**src/rtl/decoder_2to4_sync.sv**
```systemverilog
// decoder_2to4_sync: 2:4 one-hot decoder that holds each word on Y for HOLD_CYC cycles.
// Optional per-code saturating hit counters under DECODER_HIT_CNT_EN.
module decoder_2to4_sync #(
    parameter int HOLD_CYC = 4
) (
    input  logic       clk,
    input  logic       rst,
    input  logic       in_valid,
    output logic       in_ready,
    input  logic [1:0] code,
    output logic [3:0] Y,
    output logic       y_valid,
    output logic       busy
`ifdef DECODER_HIT_CNT_EN
    ,
    output logic [31:0] hit_cnt
`endif
);
    typedef enum logic {IDLE, HOLD} state_t;
    state_t     r_state;
    logic [7:0] r_cnt;
    logic [3:0] r_y;
    logic       r_busy;
    logic       w_accept;
    assign in_ready = (r_state == IDLE);
    assign w_accept = in_valid & in_ready;
    assign Y        = r_y;
    assign y_valid  = r_busy;
    assign busy     = r_busy;
    // r_cnt counts the remaining hold cycles after the current one
    always_ff @(posedge clk) begin
        if (rst) begin
            r_state <= IDLE;
            r_y     <= 4'b0000;
            r_busy  <= 1'b0;
            r_cnt   <= 8'd0;
        end else if (r_state == IDLE) begin
            if (w_accept) begin
                r_state <= HOLD;
                r_y     <= 4'b0001 << code;
                r_busy  <= 1'b1;
                r_cnt   <= 8'(HOLD_CYC - 1);
            end
        end else if (r_cnt == 8'd0) begin
            r_state <= IDLE;
            r_y     <= 4'b0000;
            r_busy  <= 1'b0;
        end else begin
            r_cnt <= r_cnt - 8'd1;
        end
    end
`ifdef DECODER_HIT_CNT_EN
    logic [7:0] r_hit [4];
    always_ff @(posedge clk) begin
        if (rst) begin
            for (int i = 0; i < 4; i++) r_hit[i] <= 8'd0;
        end else if (w_accept && r_hit[code] != 8'hFF) begin
            r_hit[code] <= r_hit[code] + 8'd1;
        end
    end
    assign hit_cnt = {r_hit[3], r_hit[2], r_hit[1], r_hit[0]};
`endif
endmodule

```
**config.mk**
```make
export PLATFORM = ihp-sg13g2
export DESIGN_NAME = decoder_2to4_sync
export DESIGN_NICKNAME = d
export VERILOG_FILES = /design/src/rtl/decoder_2to4_sync.sv
export SDC_FILE = /design/constraint.sdc
export NUM_CORES = 1
export LEC_CHECK = 0
export BUFFER_PORTS_ARGS = -buffer_cell sg13g2_buf_4
export CORE_AREA = 25 25 88 91
export CTS_BUF_LIST = sg13g2_buf_2 sg13g2_buf_4 sg13g2_buf_8
export DETAILED_ROUTE_END_ITERATION = 8
export DIE_AREA = 0 0 113 116
export HOLD_SLACK_MARGIN = 0.1
export PLACE_DENSITY = 0.55
export SYNTH_ARGS = -nofsm -noshare
export SYNTH_HDL_FRONTEND = slang
export SYNTH_SLANG_ARGS = --single-unit
```
**constraint.sdc**
```tcl
create_clock -name clk -period 0.9 [get_ports clk]
set_input_delay 0.045 -clock clk [delete_from_list [all_inputs] [get_ports clk]]
set_output_delay 0.045 -clock clk [all_outputs]
set_load 0.01 [all_outputs]
```
==> flow_summary.json, run 1 <==
{
  "overflow": 0,
  "dr_total_vias": 631,
  "outcome": "finished, violations left",
  "nets": 124,
  "hpwl_mm": 1.771,
  "via_per_inst": 5.393,
  "core_um2": 4010,
  "die_area_um2": 13110,
  "arrival_ns": 0.97,
  "synth_area_um2": 1268,
  "worst_pin_slew_ns": 0.1798,
  "crit_start": "r_cnt[2]$_SDFFE_PP0P_",
  "drv_slew": 0,
  "cts_max_level": 1,
  "dp.cells": 107,
  "cts_buffers": 3,
  "leakage_nw": 149.2,
  "cp_max_fo": 4,
  "setup_viol": 4,
  "pre_cts_slack_ns": -0.004776,
  "period_needed_ns": 0.9040,
  "slew_headroom": 0.9283,
  "drt_iter0_drc": 31,
  "grt_pass1_wl_mm": 3.852,
  "clock-sinks": 14,
  "r2r_cells": 5,
  "cts.clk_slew.worst_paths_ns": 0.08,
  "area_growth_pct": 36.05,
  "maxCapViolations": 0,
  "tap_cells": 0,
  "antenna_found_initial": 0,
  "drive_gt1_frac": 0.2051,
  "drc_errors": 0,
  "fp.dieH_um": 116,
  "grt_max_degree": 9,
  "ys_ff_latch": 14,
  "drtAntennaViolNets": 0,
  "fp.dieW_um": 113,
  "place_area_um2": 1608,
  "crit_type": "reg2reg",
  "fanout_violations": 0,
  "drt-total-wl_mm": 2.405,
  "synth_area_per_cell_um2": 17.61,
  "setup-tns-final_ns": -0.01295,
  "holdPathStages": 3,
  "skew_ns": 0.002984,
  "register_area_um2": 687.7,
  "cp-start-kind": "register",
  "fin_cells": 117,
  "finalHoldViolCount": 0,
  "yosys_warnings": 1,
  "cp.required_ns": 0.97,
  "initial_utilization": 0.3163,
  "ios": 12,
  "regToRegStartpoint": "r_cnt[2]$_SDFFE_PP0P_",
  "gp_congestion": 0.4706,
  "synthCells": 72,
  "track_usage": 0.02701,
  "fmax_mhz": 1106,
  "hp-start": "in_valid",
  "clk_latency_ns": 0.17,
  "final_design_area_no_fill_um2": 1725,
  "clock-root-buffer": "buf_2",
  "power_density_nw_per_um2": 730.3,
  "ys_types": 24,
  "wire_per_inst_um": 20.56,
  "rows": 17,
  "insertedDiodeCount": 0,
  "fillers": 256,
  "grt_pass1_vias": 632,
  "endpoint_kind": "register",
  "ys_seq_area_frac": 0.5408,
  "violations": "negative setup slack",
  "period_share": 1.004,
  "firstDrtPassIters": 2,
  "hold_path.class": "in2reg",
  "portBuffers": 11,
  "cts_tree": "built",
  "multi_input_area_um2": 535.2,
  "ir_drop_uv": 4841,
  "grt_setup_unrepaired": "yes",
  "setup_ws_ns": -0.003999,
  "clk_path_buf_depth": 2
}
[per-layer routing]
layer   track usage  vias to the layer above  share of wire  wire length (µm)
Metal1            -                      343              -                 -
Metal2      0.07208                      280           0.59              1430
Metal4            0                        0          0.018                43
Metal3      0.03919                        8           0.39               930
Metal5            0                        -              0                 0
[through the flow]
stage | utilization | hold slack, ns | total power (W)
finish | 0.4303 | 0.1052 | 0.001260
global route | 0.4303 | 0.1080 | 0.001317
CTS | 0.4271 | 0.1024 | 0.001269
detailed placement | 0.4009 | 0.2073 | 0.001074
global placement | 0.4009 | 0.2077 | 0.001072
floorplan | - | 0.1752 | 0.0009926
[worst paths after layout]
check	endpoint	slack [ns]
worst max-delay path	Y[2]$_SDFFE_PP0P_	-0.004
worst min-delay path	r_cnt[0]$_SDFFE_PP0P_	0.11
worst max register to register	Y[2]$_SDFFE_PP0P_	-0.004
worst min register to register	r_cnt[7]$_SDFFE_PP0P_	0.33
[registers in the layout, summed over array words and instances (netlist names)]
signal / cells
r_cnt: 8
Y: 4
busy: 1
r_state: 1
[cell usage after synthesis]
library cell | n | area, µm²
nor4_1 | 2 | 21.77
nor2_1 | 5 | 36.29
or4_1 | 1 | 14.52
nand3b_1 | 6 | 76.20
inv_1 | 4 | 21.77
nand2_1 | 1 | 7.258
and4_1 | 1 | 14.52
or3_2 | 2 | 29.03
nor3_1 | 2 | 18.14
or2_1 | 1 | 9.072
nor3_2 | 1 | 16.33
tiehi | 1 | 7.258
nand3_1 | 2 | 18.14
dfrbpq_1 | 14 | 685.8
a22oi_1 | 1 | 10.85
nand2b_1 | 4 | 36.29
and2_1 | 1 | 9.072
a21oi_1 | 8 | 72.58
and3_1 | 2 | 25.40
buf_1 | 3 | 21.77
nand2b_2 | 1 | 14.52
a21o_1 | 4 | 50.80
a221oi_1 | 1 | 14.52
o21ai_1 | 4 | 36.29
[cells by family (layout without fill, tap and decap cells)]
group,Yosys count,in the layout,share of synthesized area
other,1,14,0.005723
buffers and inverters,7,39,0.03434
DFF,14,14,0.5408
and+or+nand+nor,32,32,0.2733
AOI/OAI and AO/OA,18,18,0.1459
[repair_timing]
| action | CTS | global route |
|---|---|---|
| setup buffers | 3 | 1 |
| resized for setup | 0 | 2 |
| endpoints found under the hold margin | 7 | 0 |
| pin swaps | 2 | 8 |
| hold buffers | 3 | 0 |
| endpoints found under the setup margin | 5 | 11 |
[where the power goes]
part | internal (W) | switching (W) | total, W
logic | 0.0000991 | 0.0000898 | 0.000189
clock network | 0.0000673 | 0.000122 | 0.000189
registers | 0.000870 | 0.0000123 | 0.000882
total | 0.00104 | 0.000224 | 0.00126
[critical path, cell delays in order (launching register included)]
cell	delay (ns)
dfrbpq_1	0.20
or3_2	0.20
nor3_2	0.09
a221oi_1	0.09
buf_2	0.11
a21o_1	0.11
[cell usage in the layout, fill, tap and decap left out, types with 2 or more instances in the layout]
| cell type | synthesis | routed |
|---|---|---|
| dfrbpq_1 | 14 | 13 |
| buf_4 | 0 | 12 |
| buf_1 | 3 | 14 |
| or3_2 | 2 | 2 |
| nor3_1 | 2 | 2 |
| nor2_1 | 5 | 4 |
| a21o_1 | 4 | 4 |
| and3_1 | 2 | 2 |
| buf_2 | 0 | 6 |
| dlygate4sd3_1 | 0 | 3 |
| nor4_1 | 2 | 2 |
| nand3b_1 | 6 | 6 |
| o21ai_1 | 4 | 4 |
| tiehi | 1 | 14 |
| a21oi_1 | 8 | 8 |
| nand3_1 | 2 | 2 |
| inv_1 | 4 | 4 |
| nand2b_1 | 4 | 4 |
[cell type report]
class | instances | share of cell area
Clock buffer | 3 | 0.01577
Multi-Input combinational cell | 50 | 0.3102
Timing Repair Buffer | 32 | 0.2040
Inverter | 4 | 0.01262
Sequential cell | 14 | 0.3985
Tie cell | 14 | 0.05889
No activity file was read; power rests on OpenSTA's default activity.
==> run 2, diff against run 1 <==
Settings changed: BUFFER_PORTS_ARGS -buffer_cell sg13g2_buf_4 to -buffer_cell sg13g2_buf_2.
==> run 2 against run 1 <==
- the flow still finishes with violations (negative setup slack)
- sequential power hardly changed
- clock skew grew 0.0044 ns
- non-clock buffer count shrank 2
- register-to-register slack about the same
- hold slack better by 0.035 ns
- global-route usage shrank 0.20 points
- sequential share of layout area is 1.8 points higher
- worst setup slack lost 0.011 ns
- largest cell class unchanged
- highest routed layer unchanged
==> flow_summary.json, run 2 (synthesis results as in run 1) <==
{
  "r2r_cells": 5,
  "maxCapViolations": 0,
  "setup-tns-final_ns": -0.06304,
  "clk_path_buf_depth": 2,
  "overflow": 0,
  "grt_max_degree": 9,
  "dr_total_vias": 621,
  "cts.clk_slew.worst_paths_ns": 0.08,
  "period_share": 1.017,
  "cp_top_family": "simple AND/OR/NAND/NOR gates",
  "cp_cell_sequence": "or3_2 > nor3_2 > a221oi_1 > buf_2 > a21o_1",
  "drc_errors": 0,
  "wl_metal3_um": 911,
  "path_buf_inv": 1,
  "cp.required_ns": 0.97,
  "regMostFlops": "r_cnt",
  "wl_metal4_um": 15,
  "tap_cells": 0,
  "cp-start-kind": "register",
  "endpoint": "Y[0]$_SDFFE_PP0P_",
  "violations": "negative setup slack",
  "power.total_w": 0.001247,
  "grt_setup_unrepaired": "yes",
  "via_per_inst": 5.400,
  "insertedDiodeCount": 0,
  "leakage_nw": 154.5,
  "rows": 17,
  "crit_start": "r_cnt[4]$_SDFFE_PP0P_",
  "gp_congestion": 0.4717,
  "register_area_um2": 687.7,
  "cts_tree": "built",
  "grt_pass1_wl_mm": 3.564,
  "clkPwrFrac": 0.153,
  "ir_drop_uv": 3474,
  "crit_type": "reg2reg",
  "skew_ns": 0.007340,
  "drive_gt1_frac": 0.2087,
  "switching_share": 0.1800,
  "initial_utilization": 0.3163,
  "setup_ws_ns": -0.01513,
  "worst_pin_slew_ns": 0.1864,
  "r2r-end": "Y[0]$_SDFFE_PP0P_",
  "largest_register_ffs": 8,
  "firstDrtPassIters": 2,
  "ios": 12,
  "arrival_ns": 0.98,
  "endpoint_kind": "register",
  "core_um2": 4010,
  "utilization": 0.4118,
  "track_usage": 0.02505,
  "fp.dieW_um": 113,
  "wl_metal2_mm": 1.327,
  "setup_viol": 5,
  "period_needed_ns": 0.9151,
  "switchingPower_w": 0.0002245,
  "critPathMaxStageDelay_ns": 0.20,
  "drt-total-wl_mm": 2.255,
  "clk_latency_ns": 0.18,
  "cp.depth": 5,
  "hold_path.class": "in2reg",
  "die_area_um2": 13110,
  "slew_headroom": 0.9257,
  "drt_iter0_drc": 44,
  "clock-root-buffer": "buf_2",
  "outcome": "finished, violations left",
  "fp.dieH_um": 116,
  "cp_slowest_cell": "dfrbpq_1",
  "multi_input_area_um2": 542.5,
  "combPwrFrac": 0.141,
  "finalHoldViolCount": 0,
  "fanout_violations": 0,
  "cts_buffers": 3,
  "holdWs_ns": 0.1399,
  "area_growth_pct": 30.19,
  "most-common-layout-cells": "17 x buf_2, 14 x tiehi, 13 x dfrbpq_1, 13 x buf_1, 8 x a21oi_1",
  "grt_pass1_vias": 604,
  "mostFrequentLayoutCell": "buf_2",
  "cts_max_level": 1,
  "drtAntennaViolNets": 0,
  "intPower_w": 0.001022,
  "antenna_found_initial": 0,
  "nets": 122,
  "pre_cts_slack_ns": -0.01781,
  "fillers": 253,
  "regToRegStartpoint": "r_cnt[4]$_SDFFE_PP0P_",
  "clock-sinks": 14,
  "fmax_mhz": 1093,
  "drv_slew": 0,
  "power_density_nw_per_um2": 755.1,
  "portBuffers": 11,
  "cp_max_fo": 4,
  "wire_per_inst_um": 19.61,
  "sequentialPowerShare": 0.707,
  "r2r_slack_ns": -0.02,
  "hpwl_mm": 1.719
}
==> run 2: cell count changes in the layout (fill, tap and decap cells not counted) <==
cell,change
buf_1,-1
buf_4,-12
nor3_2,+1
nor3_1,-1
buf_2,+11
==> run 2: stage by stage <==
stage	cells	instance area [µm²]
floorplan	85	1363
detailed placement	107	1546
global placement	107	1546
CTS	113	1629
finish	115	1651
global route	115	1651
==> run 2: what timing repair did <==
action	CTS	global route
gates resized for setup	1	3
pin swaps	7	12
setup buffers	0	2
hold buffers	3	0
setup endpoints to repair	6	13
endpoints found under the hold margin	4	0
==> run 2: how the worst min path moves through the flow <==
stage | from | to | slack, ns | cells after the start
6_report | in_valid | r_cnt[0]$_SDFFE_PP0P_ | 0.14 | 3
5_1_grt | in_valid | r_cnt[0]$_SDFFE_PP0P_ | 0.13 | 3
4_1_cts | in_valid | r_cnt[0]$_SDFFE_PP0P_ | 0.12 | 3
3_5_place_dp | rst | r_cnt[6]$_SDFFE_PP0P_ | 0.22 | 2
3_3_place_gp | rst | busy$_SDFFE_PP0P_ | 0.22 | 2
2_1_floorplan | code[1] | Y[0]$_SDFFE_PP0P_ | 0.18 | 2
==> run 2: layout make-up <==
type / instances / area share
multi-input combinational: 50 / 0.3286
sequential: 14 / 0.4165
timing repair buffer: 30 / 0.1637
tie: 14 / 0.06154
inverter: 4 / 0.01319
clock buffer: 3 / 0.01648
==> run 2: worst min-delay path, stage by stage <==
cell	delay, ns
buf_2	0.07
o21ai_1	0.10
a21oi_1	0.06
==> run 2: power groups by stage <==
stage               Combinational (W)  Clock [W]  Sequential [W]
floorplan                   0.0000911          0        0.000901
global placement             0.000159          0        0.000898
detailed placement           0.000158          0        0.000899
CTS                          0.000168   0.000202        0.000878
global route                 0.000195   0.000226        0.000880
finish                       0.000176   0.000190        0.000881
==> run 2: layer usage <==
| metal | up-vias | share of wire | track usage |
|---|---|---|---|
| Metal1 | 340 | - | - |
| Metal4 | 0 | 0.0067 | 0 |
| Metal2 | 273 | 0.59 | 0.06224 |
| Metal5 | - | 0 | 0 |
| Metal3 | 8 | 0.40 | 0.04003 |
==> run 3, diff against run 2 <==
Settings changed: RECOVER_POWER from default to 50.
==> run 3 against run 2 <==
- the run still ends with negative setup slack unresolved
- worst setup slack about the same
- routed wire length about the same
- count of clock-buffer cells in the layout unchanged
- combinational power about the same
- hold slack about the same
- critical path type unchanged
- critical endpoint unchanged
==> flow_summary.json, run 3 (synthesis results as in run 1) <==
{
  "outcome": "finished, violations left",
  "violations": "negative setup slack",
  "core_um2": 4010,
  "power_density_nw_per_um2": 756.9,
  "cp_max_fo": 4,
  "via_per_inst": 5.400,
  "fmax_mhz": 1093,
  "ios": 12,
  "power.total_w": 0.001246,
  "wire_per_inst_um": 19.59,
  "fp.dieW_um": 113,
  "r2r_slack_ns": -0.02,
  "setup_viol": 5,
  "antenna_found_initial": 0,
  "drive_gt1_frac": 0.1826,
  "arrival_ns": 0.98,
  "clock-root-buffer": "buf_2",
  "cp.required_ns": 0.97,
  "maxCapViolations": 0,
  "setup_ws_ns": -0.01521,
  "slew_headroom": 0.9257,
  "r2r-end": "Y[0]$_SDFFE_PP0P_",
  "largest_register_ffs": 8,
  "area_growth_pct": 29.76,
  "period_share": 1.017,
  "track_usage": 0.02505,
  "wl_metal3_um": 913,
  "hpwl_mm": 1.719,
  "wl_metal4_um": 15,
  "nets": 122,
  "clk_latency_ns": 0.18,
  "fp.dieH_um": 116,
  "hold_path.class": "in2reg",
  "drtAntennaViolNets": 0,
  "grt_setup_unrepaired": "yes",
  "cts_tree": "built",
  "endpoint": "Y[0]$_SDFFE_PP0P_",
  "portBuffers": 11,
  "tap_cells": 0,
  "critPathMaxStageDelay_ns": 0.20,
  "cp_cell_sequence": "or3_2 > nor3_2 > a221oi_1 > buf_2 > a21o_1",
  "finalHoldViolCount": 0,
  "pre_cts_slack_ns": -0.01781,
  "grt_pass1_vias": 604,
  "cts.clk_slew.worst_paths_ns": 0.08,
  "grt_pass1_wl_mm": 3.564,
  "cp_slowest_cell": "dfrbpq_1",
  "drt-total-wl_mm": 2.253,
  "mostFrequentLayoutCell": "buf_1",
  "cts_max_level": 1,
  "fanout_violations": 0,
  "gp_congestion": 0.4717,
  "crit_start": "r_cnt[4]$_SDFFE_PP0P_",
  "drt_iter0_drc": 44,
  "cp-start-kind": "register",
  "overflow": 0,
  "grt_max_degree": 9,
  "initial_utilization": 0.3163,
  "r2r_cells": 5,
  "clk_path_buf_depth": 2,
  "firstDrtPassIters": 2,
  "ir_drop_uv": 3474,
  "clock-sinks": 14,
  "dr_total_vias": 621,
  "drc_errors": 0,
  "period_needed_ns": 0.9152,
  "insertedDiodeCount": 0,
  "drv_slew": 0,
  "skew_ns": 0.007332,
  "regMostFlops": "r_cnt",
  "cts_buffers": 3,
  "rows": 17,
  "die_area_um2": 13110,
  "wl_metal2_mm": 1.323,
  "crit_type": "reg2reg",
  "regToRegStartpoint": "r_cnt[4]$_SDFFE_PP0P_",
  "worst_pin_slew_ns": 0.1862,
  "leakage_nw": 154.3,
  "endpoint_kind": "register",
  "most-common-layout-cells": "16 x buf_1, 14 x tiehi, 14 x buf_2, 13 x dfrbpq_1, 8 x a21oi_1"
}
-- run 3: cell types whose count changed in the layout (fill, tap and decap cells not counted) --
cell   before  now
buf_1      13   16
buf_2      17   14
-- run 3: cell type report --
cell class / instances / area, µm²
clock buffers: 3 / 27.22
fillers: 255 / 2364
inverters: 4 / 21.77
multi-input cells: 50 / 542.5
repair buffers: 30 / 264.9
flip-flops and latches: 14 / 687.7
tie cells: 14 / 101.6
-- run 3: metal layers --
layer   vias to the layer above  track usage  part of all wire
Metal1                      340            -                 -
Metal2                      273      0.06224              0.59
Metal3                        8      0.04003              0.41
Metal4                        0            0            0.0067
Metal5                        -            0                 0
-- run 3: through the flow --
stage / std cells / util / hold slack (ns) / TNS [ns] / cell area, µm²
floorplan: 85 / - / 0.1752 / 0 / 1363
global placement: 107 / 0.3855 / 0.2207 / -0.04903 / 1546
detailed placement: 107 / 0.3855 / 0.2205 / -0.07011 / 1546
CTS: 113 / 0.4063 / 0.1162 / -0.07788 / 1629
global route: 115 / 0.4104 / 0.1261 / -0.5805 / 1646
finish: 115 / 0.4104 / 0.1400 / -0.06328 / 1646
-- run 3: worst min path at each step --
stage / from / end / depth (start not counted)
3_5_place_dp: rst / r_cnt[6]$_SDFFE_PP0P_ / 2
2_1_floorplan: code[1] / Y[0]$_SDFFE_PP0P_ / 2
4_1_cts: in_valid / r_cnt[0]$_SDFFE_PP0P_ / 3
6_report: in_valid / r_cnt[0]$_SDFFE_PP0P_ / 3
5_1_grt: in_valid / r_cnt[0]$_SDFFE_PP0P_ / 3
3_3_place_gp: rst / busy$_SDFFE_PP0P_ / 2
-- run 3: where the power goes --
part,internal [W],switching (W)
clock,0.0000673,0.000123
combinational,0.0000841,0.0000903
sequential,0.000870,0.0000113
-- run 3: what timing repair did --
action | in CTS | in global routing
endpoints found under the setup margin | 6 | 13
resized for setup | 1 | 3
pin swaps | 7 | 12
hold endpoints to repair | 4 | 0
cloned | 0 | 0
hold buffers | 3 | 0
setup buffers | 0 | 2
-- run 3: worst max-delay path, delay by kind of cell, from the launching register on --
kind,cells,cell delay (ns)
compound gates,2,0.20
buf+inv,1,0.11
flops,1,0.20
simple gates,2,0.30
